==> src/rtl/uart_rx.sv <==
// uart_rx: 8N1 UART receiver, LSB first, idle-high line, centre-sampled on a
// bclk running at OSR times the baud rate (the same bclk that drives uart_tx).
//
// Ports:
//   bclk     - oversampling clock (OSR x baud)
//   reset    - asynchronous, active-high reset
//   rxd      - serial input, asynchronous to bclk, idle high
//   rx_dout  - last correctly received byte; bits at and above Lframe read 0
//   rx_ready - one-cycle strobe, rx_dout updated in the same cycle
//   rx_ferr  - one-cycle strobe, stop bit sampled low
//   rx_busy  - high whenever the receiver is not idle
module uart_rx #(
    parameter int unsigned Lframe = 8,  // data bits per frame, 1..8
    parameter int unsigned OSR    = 16  // bclk cycles per bit, even and >= 4
) (
    input  logic       bclk,
    input  logic       reset,
    input  logic       rxd,
    output logic [7:0] rx_dout,
    output logic       rx_ready,
    output logic       rx_ferr,
    output logic       rx_busy
);

    localparam int unsigned CntW = $clog2(OSR);
    localparam logic [CntW-1:0] CntHalf = CntW'(OSR / 2 - 1);
    localparam logic [CntW-1:0] CntLast = CntW'(OSR - 1);
    localparam logic [3:0] BitLast = 4'(Lframe - 1);

    typedef enum logic [2:0] {
        StIdle,
        StStart,
        StData,
        StStop,
        StBreak
    } state_e;

    state_e          state_q, state_d;
    logic [CntW-1:0] cnt_q, cnt_d;
    logic [3:0]      bitcnt_q, bitcnt_d;
    logic [7:0]      shift_q, shift_d;
    logic [7:0]      dout_q, dout_d;
    logic            ready_q, ready_d;
    logic            ferr_q, ferr_d;
    logic [1:0]      sync_q;
    logic            rxd_s;

    // Two-flop synchronizer; resets to the idle (high) line level so a reset
    // never looks like a falling edge.
    always_ff @(posedge bclk or posedge reset) begin
        if (reset) begin
            sync_q <= 2'b11;
        end else begin
            sync_q <= {sync_q[0], rxd};
        end
    end

    assign rxd_s = sync_q[1];

    always_ff @(posedge bclk or posedge reset) begin
        if (reset) begin
            state_q  <= StIdle;
            cnt_q    <= '0;
            bitcnt_q <= '0;
            shift_q  <= '0;
            dout_q   <= '0;
            ready_q  <= 1'b0;
            ferr_q   <= 1'b0;
        end else begin
            state_q  <= state_d;
            cnt_q    <= cnt_d;
            bitcnt_q <= bitcnt_d;
            shift_q  <= shift_d;
            dout_q   <= dout_d;
            ready_q  <= ready_d;
            ferr_q   <= ferr_d;
        end
    end

    always_comb begin
        state_d  = state_q;
        cnt_d    = cnt_q;
        bitcnt_d = bitcnt_q;
        shift_d  = shift_q;
        dout_d   = dout_q;
        ready_d  = 1'b0;
        ferr_d   = 1'b0;

        unique case (state_q)
            StIdle: begin
                cnt_d    = '0;
                bitcnt_d = '0;
                if (!rxd_s) begin
                    state_d = StStart;
                end
            end
            StStart: begin
                // Re-check at the start-bit centre; a line already back high
                // was only a glitch.
                if (cnt_q == CntHalf) begin
                    cnt_d   = '0;
                    state_d = rxd_s ? StIdle : StData;
                end else begin
                    cnt_d = cnt_q + 1'b1;
                end
            end
            StData: begin
                if (cnt_q == CntLast) begin
                    cnt_d                   = '0;
                    // Only indices below Lframe are ever written, so the
                    // upper bits of the shift register stay at their reset 0.
                    shift_d[bitcnt_q[2:0]] = rxd_s;
                    if (bitcnt_q == BitLast) begin
                        bitcnt_d = '0;
                        state_d  = StStop;
                    end else begin
                        bitcnt_d = bitcnt_q + 4'd1;
                    end
                end else begin
                    cnt_d = cnt_q + 1'b1;
                end
            end
            StStop: begin
                if (cnt_q == CntLast) begin
                    cnt_d = '0;
                    if (rxd_s) begin
                        dout_d  = shift_q;
                        ready_d = 1'b1;
                        state_d = StIdle;
                    end else begin
                        ferr_d  = 1'b1;
                        state_d = StBreak;
                    end
                end else begin
                    cnt_d = cnt_q + 1'b1;
                end
            end
            StBreak: begin
                // Hold off until the line is released so a long break is
                // not mistaken for a new start bit.
                if (rxd_s) begin
                    state_d = StIdle;
                end
            end
            default: begin
                state_d = StIdle;
            end
        endcase
    end

    assign rx_dout  = dout_q;
    assign rx_ready = ready_q;
    assign rx_ferr  = ferr_q;
    assign rx_busy  = (state_q != StIdle);

endmodule

==> config.mk <==
export PLATFORM = ihp-sg13g2
export DESIGN_NAME = uart_rx
export DESIGN_NICKNAME = d
export VERILOG_FILES = /design/src/rtl/uart_rx.sv
export SDC_FILE = /design/constraint.sdc
export NUM_CORES = 1
export LEC_CHECK = 0
export ABC_AREA = 0
export BUFFER_PORTS_ARGS = -buffer_cell sg13g2_buf_4
export CORE_ASPECT_RATIO = 1.4
export CORE_UTILIZATION = 39
export CTS_BUF_LIST = sg13g2_buf_2
export DETAILED_ROUTE_END_ITERATION = 8
export GPL_TIMING_DRIVEN = 1
export PLACE_DENSITY = 0.61
export SLEW_MARGIN = 20
export SYNTH_ARGS = -nofsm -noshare
export SYNTH_HDL_FRONTEND = slang
export SYNTH_SLANG_ARGS = --single-unit
==> constraint.sdc <==
create_clock -name bclk -period 2 [get_ports bclk]
set_input_delay 0 -clock bclk [delete_from_list [all_inputs] [get_ports bclk]]
set_output_delay 0 -clock bclk [all_outputs]
set_load 0.005 [all_outputs]
==> results of run 1 <==
## power breakdown
| group | switching [W] | internal [W] |
|---|---|---|
| combinational | 0.000141 | 0.0000965 |
| sequential | 0.0000606 | 0.000933 |
| clock | 0.000130 | 0.0000892 |
| total | 0.000332 | 0.00112 |
## cell usage in the layout (no fill, tap or decap), drive strengths merged
cell,instances
a21o,3
a21oi,5
a221oi,1
a22oi,1
and2,4
and4,1
buf,33
dfrbpq,31
dlygate4sd3,2
inv,9
mux2,17
nand2,9
nand2b,2
nand3,5
nand4,4
nor2,10
nor3,10
nor4,2
o21ai,6
or2,1
or3,1
xor2,2
## cell type report
class | instances | area [µm²]
clock inverter | 1 | 5.443
fill | 369 | 3251
timing repair buffer | 26 | 301.2
clock buffer | 9 | 81.65
multi-input combinational | 84 | 938.0
sequential | 31 | 1519
inverter | 8 | 43.55
## worst max-delay path, delay by kind of cell, from the launching register on
family	cells	cell delay [ns]
mux	1	0.20
flops	1	0.25
simple gates	2	0.44
buf+inv	2	0.40
## routing by layer
metal	vias to the layer above	global-route usage	part of all wire
Metal2	432	0.1252	0.55
Metal4	0	0.001423	0.055
Metal1	533	-	-
Metal3	41	0.06215	0.39
Metal5	-	0	0
## state kept, by name, indices dropped and copies added, names as in the netlist
name      count
cnt_q         4
sync_q        2
rx_ferr       1
state_q       3
shift_q       8
rx_ready      1
bitcnt_q      4
rx_dout       8
## cell usage after synthesis
| master | n |
|---|---|
| mux2_1 | 17 |
| nand2_1 | 9 |
| buf_1 | 5 |
| nor3_2 | 1 |
| nand3_1 | 5 |
| a22oi_1 | 1 |
| buf_2 | 1 |
| o21ai_1 | 6 |
| and2_1 | 4 |
| inv_1 | 8 |
| or2_1 | 1 |
| a21o_1 | 3 |
| dfrbpq_1 | 31 |
| a221oi_1 | 1 |
| nor3_1 | 9 |
| a21oi_1 | 5 |
| or3_1 | 1 |
| xor2_1 | 2 |
| and4_1 | 1 |
| nor2_1 | 10 |
| nor4_1 | 2 |
| nand2b_1 | 2 |
| nand4_1 | 4 |
## metrics by stage
step,area (µm²),std cells,util,setup slack (ns),power [W]
floorplan,2546,129,-,0.8922,0.001162
global placement,2769,147,0.4509,0.6405,0.001222
detailed placement,2769,147,0.4509,0.5816,0.001238
CTS,2889,159,0.4704,0.5687,0.001459
global route,2889,159,0.4704,0.4787,0.001527
finish,2889,159,0.4704,0.5891,0.001451
## kinds of logic (layout without fill, tap and decap cells)
family | Yosys count | after routing | synth area share
and+or+nand+nor | 49 | 49 | 0.1718
DFF | 31 | 31 | 0.5966
muxes | 17 | 17 | 0.1212
AOI/OAI and AO/OA | 16 | 16 | 0.06413
buffers and inverters | 14 | 44 | 0.03493
xor gates and xnor gates | 2 | 2 | 0.01140
## worst max path at each step
stage / end / cells after the start / startpoint / slack (ns)
after floorplan: rx_dout[0] / 4 / cnt_q[3] / 0.89
after global placement: rx_dout[7] / 5 / cnt_q[3] / 0.64
after detailed placement: rx_dout[3] / 5 / cnt_q[3] / 0.58
after CTS: rx_dout[3] / 5 / cnt_q[3] / 0.57
after global routing: rx_dout[3] / 5 / cnt_q[0] / 0.48
final: rx_dout[3] / 5 / cnt_q[0] / 0.59
==> metrics.md, run 1 <==
| Metric | Value |
|---|---|
| R2R Path Start | `cnt_q[0]` |
| # clock sinks | `31` |
| Max Slew Vio Count | `0` |
| Synth top area cells | `dfrbpq_1 60%, mux2_1 12%, nor3_1 3.2%` |
| Cell Chain, Critical Path | `nand4_1 -> buf_1 -> nor4_1 -> buf_1 -> mux2_1` |
| Htree depth | `3` |
| Placer's final routability congestion estimate | `0.4651` |
| Metal3 wire length | `1.481 mm` |
| Die area | `between 10000 and 15000 µm²` |
| Max cap viols | `0` |
| # Post-CTS Setup Buffers | `0` |
| Initial core utilization | `0.4146` |
| Synthesized net count | `132` |
| Max-slew headroom | `0.8624` |
| Largest net degree at the start of global routing | `9` |
| WHS Endpoint | `sync_q[1]` |
| IO buf count | `13` |
| Worst reg2reg path depth | `5` |
| GRT overflow | `0` |
| Final setup vio count | `0` |
| Pwr Density | `502.3 nW/µm²` |
| CP max stage delay | `0.32 ns` |
| Post-DRT Antenna Nets | `0` |
| Hold Slack | `0.2005 ns` |
| I/O pin total | `14` |
| Synthesized instance count | `129` |
| DR vias | `around 1000` |
| Hold path start | `sync_q[0]` |
| Clock latency on the worst-skew pair | `about 0.24 ns` |
| Gr usage total | `0.04515` |
| Routed len/inst | `23.77 µm` |
| Vias in the first global route | `1012` |
| Tapcells | `0` |
| DRT Pass-1 Iters | `4` |
| Warnings from Yosys | `1` |
| R2R Path End | `rx_dout[3]` |
| Leakage | `214.8 nW` |
| Total routed wirelength | `3.779 mm` |
| Row cnt | `24` |
| CTS tree | `built` |
| Clock Skew | `0.009207 ns` |
| Startpoint Class | `register` |
| Worst slew pin tran | `0.3450 ns` |
| Register area share after synthesis | `0.5966` |
| Setup TNS | `0 ns` |
| Initial antenna violation count | `0` |
| Area leader, netlist | `dfrbpq_1` |
| Fmax | `708.7 MHz` |
| CP max stage cell | `nor4_1` |
| Hold Path Class | `register to register` |
| Reg clk slew, reported paths | `0.05 ns` |
| Top cell type's share of synthesized area | `0.5966` |
| Clock buffer depth | `2` |
| Synth-to-layout area growth | `13.47%` |
| Dpl hpwl | `2.962 mm` |
| Worst Setup End Kind | `register` |
| ANT cells | `0` |
| Hold path cells | `0` |
| Required time worst endpoint | `2.11 ns` |
| Core Box Area | `6140 µm²` |
| Die width | `about 100 µm` |
| DRC Markers | `0` |
| Number of vias per cell | `6.327` |
| Post-synthesis cell type count | `23` |
| DR WL Metal4 | `206 µm` |
| Metal2 wire length | `2.091 mm` |
| Max FO, Critical Path | `7` |
| Mapped Area | `2546 µm²` |
| Initial DRC Count | `126` |
| RSZ-0062 raised after global routing | `no` |
| Fraction of layout cells with a size suffix above 1 | `0.1447` |
| Max VDD drop | `0.003881 V` |
| Crit path DAT | `1.52 ns` |
| Final worst-path cycle share | `0.7055` |
| CTS buffer count | `9` |
| Most frequent CP cell | `buf_1` |
| Post_cts resized | `0` |
| Status | `complete, no violations` |
| Flop-to-flop setup slack | `0.59 ns` |
| Die height | `130.6 µm` |
| CTS Root Cell | `buf_2` |
| Min cycle time layout | `1.411 ns` |
| Synth Register Bits | `31` |
| First-pass GRT wire length | `6.415 mm` |
| Hold Vio Cnt, Final | `0` |
| Cts hold-fix bufs | `2` |
| Mapped Avg Cell Area | `19.73 µm²` |
| Crit Path Class | `register to register` |
| Max-fanout violation count | `0` |
| Fin nets | `between 150 and 200` |
No activity file was read; power rests on OpenSTA's default activity.
==> run 2, diff against run 1 <==
- ABC_AREA: 0 -> 1
- clock period: 2 -> 1.35 ns (I/O delays scaled with it)
==> run 2 against run 1 <==
Clock power grew 50%. Die area fell by 0.40%. Critical endpoint is now shift_q[6]. Final cell count up 13%. Clock-buffer cell count stayed put. Combinational power up 22%. Largest cell class unchanged. Fmax grew 21%. Critical path depth grew 3. First-iteration DRC count shrank 67%. Synthesized area fell by 0.57%. Highest routed layer unchanged. Critical path type unchanged.
==> metrics.md, run 2 <==
| Metric | Value |
|---|---|
| Post-synthesis cell type count | `18` |
| Post-DRT Antenna Nets | `0` |
| Largest net degree at the start of global routing | `9` |
| I/O pin total | `14` |
| Placer's final routability congestion estimate | `around 0.48` |
| Clock latency on the worst-skew pair | `0.24 ns` |
| Synth-to-layout area growth | `14.19%` |
| Fmax | `856.7 MHz` |
| Vias in the first global route | `approximately 1000` |
| CTS Root Cell | `buf_2` |
| # Post-CTS Setup Buffers | `0` |
| Fin cells | `between 150 and 200` |
| R2R Path Start | `cnt_q[0]` |
| DR WL Metal4 | `110 µm` |
| Setup TNS | `0 ns` |
| Filler instances | `370` |
| Synthesized instance count | `148` |
| IO buf count | `13` |
| Area leader, netlist | `dfrbpq_1` |
| Fin nets | `between 150 and 200` |
| Warnings from Yosys | `1` |
| Cts hold-fix bufs | `1` |
| Most frequent cell after synthesis | `nand2_1` |
| Most frequent CP cell | `nand2_1` |
| Hold Vio Cnt, Final | `0` |
| Max-fanout violation count | `0` |
| Worst slew pin tran | `roughly 0.21 ns` |
| DR vias | `1025` |
| Die height | `roughly 130 µm` |
| Status | `complete, no violations` |
| CTS tree | `built` |
| Worst slack at placement | `0.1953 ns` |
| Worst reg2reg path depth | `8` |
| Initial antenna violation count | `0` |
| Htree depth | `3` |
| Number of vias per cell | `about 5.7` |
| Max VDD drop | `0.005678 V` |
| Pwr Density | `691.4 nW/µm²` |
| Clock buffer depth | `2` |
| DRT Pass-1 Iters | `4` |
| Initial core utilization | `0.4122` |
| DRC Markers | `0` |
| Required time worst endpoint | `roughly 1.5 ns` |
| Synth Register Bits | `31` |
| CP max stage delay | `0.24 ns` |
| Max-slew headroom | `0.9145` |
| Routed len/inst | `about 20 µm` |
| Tapcells | `0` |
| RSZ-0062 raised after global routing | `no` |
| Row cnt | `24` |
| Cell Chain, Critical Path | `nand2_2 -> nor3_2 -> nand2_2 -> nor2_2 -> buf_1 -> nand2_1 -> nand2_1 -> nand2_1` |
| Fraction of layout cells with a size suffix above 1 | `0.1676` |
| Startpoint Class | `register` |
| Initial DRC Count | `42` |
| Final setup vio count | `0` |
| Dpl hpwl | `2.752 mm` |
| Die area | `13430 µm²` |
| Mapped Area | `2531 µm²` |
| Total routed wirelength | `3.620 mm` |
| CP max stage cell | `dfrbpq_1` |
| Top flip-flop cell by instance count after synthesis | `dfrbpq_1` |
| Flop-to-flop setup slack | `0.18 ns` |
| Gr usage total | `0.04262` |
| Crit Path Class | `register to register` |
| # clock sinks | `31` |
| Synthesized net count | `around 150` |
| Die width | `103.1 µm` |
| Most common cell after layout, fill and taps aside | `nand2_1` |
| Metal3 wire length | `approximately 1.5 mm` |
| Mapped Avg Cell Area | `between 15 and 20 µm²` |
| Max FO, Critical Path | `8` |
| Core Box Area | `a little over 6000 µm²` |
| Hold Slack | `0.1339 ns` |
| Post_cts resized | `0` |
| Most instantiated cells after synthesis | `39 x nand2_1, 31 x dfrbpq_1, 16 x inv_1, 12 x nor2_1, 11 x nand3_1` |
| ANT cells | `0` |
| Worst Setup End Kind | `register` |
| Clock Skew | `0.007744 ns` |
| GRT overflow | `0` |
| Max Slew Vio Count | `0` |
| Setup slack after layout | `0.1827 ns` |
| Metal2 wire length | `about 2.0 mm` |
| R2R Path End | `shift_q[6]` |
| Most frequent cells in the layout | `39 x nand2_1, 31 x dfrbpq_1, 17 x inv_1, 13 x buf_4, 12 x nor2_1` |
| Top cell type's share of synthesized area | `0.6000` |
| Reg clk slew, reported paths | `0.05 ns` |
| Max cap viols | `0` |
| Register area share after synthesis | `0.6000` |
| Leakage | `215.4 nW` |
| Synth top area cells | `dfrbpq_1 60%, nand2_1 11%, mux2_1 5.7%` |
| First-pass GRT wire length | `6.019 mm` |
| CTS buffer count | `9` |
| Total placed cells including tap cells | `168` |
| Hold Path Class | `input pin to async pin` |
| Final worst-path cycle share | `0.8646` |
| DR top layer | `Metal4` |
| Min cycle time layout | `1.167 ns` |
| Crit path DAT | `1.29 ns` |
-- run 2: changes by cell type in the layout (fill, tap and decap cells not counted), sizes merged, moves of 5 or more --
cell / delta
inv: +8
mux2: -9
nand3: +6
nor2: +5
nand2: +32
-- run 2: cell type report --
type | instances | area (µm²) | area share
multi-input combinational | 100 | 916.3 | 0.3170
inverter | 16 | 87.09 | 0.03013
sequential | 31 | 1519 | 0.5254
timing repair buffer | 22 | 281.2 | 0.09730
clock inverter | 1 | 5.443 | 0.001883
clock buffer | 9 | 81.65 | 0.02825
-- run 2: worst max-delay path by stage --
stage                        start    endpoint  slack [ns]  depth (start not counted)
after global placement    cnt_q[0]  shift_q[6]        0.23                          7
after floorplan           cnt_q[0]  shift_q[0]        0.42                          7
after global routing      cnt_q[0]  shift_q[6]        0.06                          8
after detailed placement  cnt_q[0]  shift_q[6]        0.20                          8
final                     cnt_q[0]  shift_q[6]        0.18                          8
after CTS                 cnt_q[0]  shift_q[6]        0.18                          8
-- run 2: report_power, final --
group	internal, W	switching (W)	total, W
registers	0.00134	0.0000431	0.00138
clock network	0.000132	0.000196	0.000329
logic	0.000119	0.000171	0.000291
-- run 2: stage by stage --
step	total power, W	instance area [µm²]	util
4_1_cts	0.002015	2890	0.4707
3_5_place_dp	0.001686	2787	0.4539
3_3_place_gp	0.001677	2787	0.4539
2_1_floorplan	0.001599	2531	-
6_report	0.001998	2890	0.4707
5_1_grt	0.002097	2890	0.4707
-- run 2: worst max-delay path, delay by kind of cell (launching register included) --
kind                   cells  cell delay [ns]
DFF                        1             0.24
and+or+nand+nor            7             0.66
buffers and inverters      1             0.15
-- run 2: layer usage --
layer,GRT usage,vias to the layer above
Metal4,0,0
Metal1,-,565
Metal3,0.06215,27
Metal5,0,-
Metal2,0.1149,433
-- run 2: cell families (layout without fill, tap and decap cells) --
kind of cell | count (synthesis) | after routing | share of synthesized area
multiplexers | 8 | 8 | 0.05735
AND/OR/NAND/NOR | 79 | 79 | 0.2545
XOR/XNOR | 1 | 1 | 0.005735
buffers and inverters | 17 | 48 | 0.03799
flip-flops | 31 | 31 | 0.6000
AO/OA/AOI/OAI | 12 | 12 | 0.04444
==> run 3, diff against run 2 <==
- ABC_AREA: 1 -> default
- ABC_CLOCK_PERIOD_IN_PS: default -> 1350
- GPL_ROUTABILITY_DRIVEN: default -> 0
==> run 3 against run 2 <==
Total power increased by 7.3%. Largest power group unchanged. Largest cell class unchanged. Utilization grew 0.089 points. Clock skew shrank 0.0046 ns. Fmax down 1.1%. Highest routed layer unchanged. First-iteration DRC count increased by 150%. Clock-buffer cell count did not move. Critical path type unchanged.
==> metrics.md, run 3 (synthesized netlist as in run 1, its figures left out) <==
| Metric | Value |
|---|---|
| Htree depth | `3` |
| Metal3 wire length | `roughly 1.5 mm` |
| Max-slew headroom | `0.9026` |
| CP max stage cell | `nor4_1` |
| Metal2 wire length | `between 2 and 2.5 mm` |
| Die height | `130.6 µm` |
| Initial core utilization | `0.4146` |
| Hold Vio Cnt, Final | `0` |
| Required time worst endpoint | `1.48 ns` |
| Cell Chain, Critical Path | `nand4_1 -> nor4_1 -> buf_8 -> buf_1 -> mux2_1` |
| P_sw | `approximately 0.00049 W` |
| CP max stage delay | `0.25 ns` |
| Pint | `roughly 0.0017 W` |
| Worst Setup End Kind | `register` |
| GRT overflow | `0` |
| Clock latency on the worst-skew pair | `0.24 ns` |
| Most common cell after layout, fill and taps aside | `dfrbpq_1` |
| Largest net degree at the start of global routing | `9` |
| Tapcells | `0` |
| Switch share | `0.2263` |
| Routed len/inst | `roughly 24 µm` |
| Fin util | `0.4716` |
| DRT Pass-1 Iters | `4` |
| Initial DRC Count | `104` |
| Initial antenna violation count | `0` |
| Logic pwr share | `0.164` |
| CTS tree | `built` |
| Clk pwr share | `0.151` |
| Metal2 GRT Util | `0.1224` |
| I/O pin total | `14` |
| ANT cells | `0` |
| DRC Markers | `0` |
| Most frequent cells in the layout | `31 x dfrbpq_1, 17 x mux2_1, 13 x buf_4, 11 x buf_1, 10 x nor2_1` |
| Vias in the first global route | `1001` |
| DR vias | `between 900 and 1000` |
| Post_cts resized | `0` |
| Metal3 GRT Util | `0.06617` |
| Setup TNS | `0 ns` |
| First-pass GRT wire length | `6.343 mm` |
| Max Slew Vio Count | `0` |
| Max cap viols | `0` |
| # clock sinks | `31` |
| Max VDD drop | `0.003695 V` |
| Total routed wirelength | `~3.8 mm` |
| Crit path DAT | `1.31 ns` |
| Reg clk slew, reported paths | `around 0.05 ns` |
| Fmax | `846.9 MHz` |
| Die area | `13490 µm²` |
| Clock buffer depth | `2` |
| Gr usage total | `0.04562` |
| CP top delay family | `simple AND/OR/NAND/NOR gates` |
| Number of vias per cell | `6.132` |
| Final setup vio count | `0` |
| Total power draw | `0.002145 W` |
| Crit Path Class | `register to register` |
| Buf+Inv Stages, Crit Path | `2` |
| Hold Path Class | `input pin to async pin` |
| Dpl hpwl | `2.939 mm` |
| Fraction of layout cells with a size suffix above 1 | `0.1509` |
| RSZ-0062 raised after global routing | `no` |
| Final worst-path cycle share | `0.8746` |
| Max FO, Critical Path | `7` |
| Status | `complete, no violations` |
| Fin nets | `163` |
| Leakage | `220.8 nW` |
| Die width | `103.3 µm` |
| Busiest grt layer | `Metal2` |
| Clock Skew | `0.003155 ns` |
| Synth-to-layout area growth | `13.76%` |
| CTS buffer count | `9` |
| Post-DRT Antenna Nets | `0` |
| Row cnt | `24` |
| Pwr Density | `740.7 nW/µm²` |
| Startpoint Class | `register` |
| Max-fanout violation count | `0` |
| GR Util Metal4 | `0.001067` |
| CTS Root Cell | `buf_2` |
| IO buf count | `13` |
| Worst slew pin tran | `0.2441 ns` |
| Register share of total power | `0.684` |
| DR WL Metal4 | `roughly 200 µm` |
| Core Box Area | `6140 µm²` |
| Min cycle time layout | `1.181 ns` |
## run 3: changes by cell type in the layout (fill, tap and decap cells not counted), moves of 3 or more
cell / previous run / this run
nand3_1: 11 / 5
nand4_1: 0 / 4
and2_1: 0 / 4
nand2_1: 39 / 9
buf_1: 6 / 11
nor2_2: 3 / 0
nor2b_1: 4 / 0
inv_1: 17 / 9
nor3_1: 5 / 9
mux2_1: 8 / 17
## run 3: power groups by stage
stage | Combinational [W] | Sequential (W) | Clock (W)
floorplan | 0.000269 | 0.00145 | 0
global route | 0.000407 | 0.00148 | 0.000380
global placement | 0.000338 | 0.00148 | 0
detailed placement | 0.000350 | 0.00149 | 0
CTS | 0.000357 | 0.00147 | 0.000337
finish | 0.000352 | 0.00147 | 0.000324
## run 3: what timing repair did
| item | 4_1_cts | 5_1_grt |
|---|---|---|
| setup buffers | 0 | 0 |
| hold buffers | 1 | 0 |
| endpoints found under the hold margin | 1 | 0 |
## run 3: final timing paths
check                               start          to  slack (ns)  depth (start not counted)
worst max-delay path             cnt_q[3]  rx_dout[2]        0.17                          5
worst min-delay path                reset  shift_q[5]        0.09                          2
worst max register to register   cnt_q[3]  rx_dout[2]        0.17                          5
worst min register to register  sync_q[0]   sync_q[1]        0.20                          0
max in group asynchronous           reset  rx_dout[0]        0.97                          3
min in group bclk               sync_q[0]   sync_q[1]        0.20                          0
## run 3: through the flow
stage	hold slack, ns	instances	worst slack [ns]	instance area, µm²
2_1_floorplan	0.05084	129	0.2422	2546
6_report	0.08854	159	0.1693	2896
5_1_grt	0.07448	159	0.09642	2896
3_3_place_gp	0.1221	148	0.1842	2792
4_1_cts	0.09170	159	0.1645	2896
3_5_place_dp	0.1213	148	0.1662	2792
## run 3: cell type report
cell class	count	area, µm²
fillers	345	3244
flip-flops and latches	31	1519
multi-input cells	84	938.0
repair buffers	26	308.4
clock buffers	9	81.65
inverters	8	43.55
clock inverters	1	5.443
## run 3: per-layer routing
metal / up-vias / part of all wire
Metal3: 31 / 0.40
Metal1: 536 / -
Metal2: 408 / 0.55
Metal4: 0 / 0.053
Metal5: - / 0
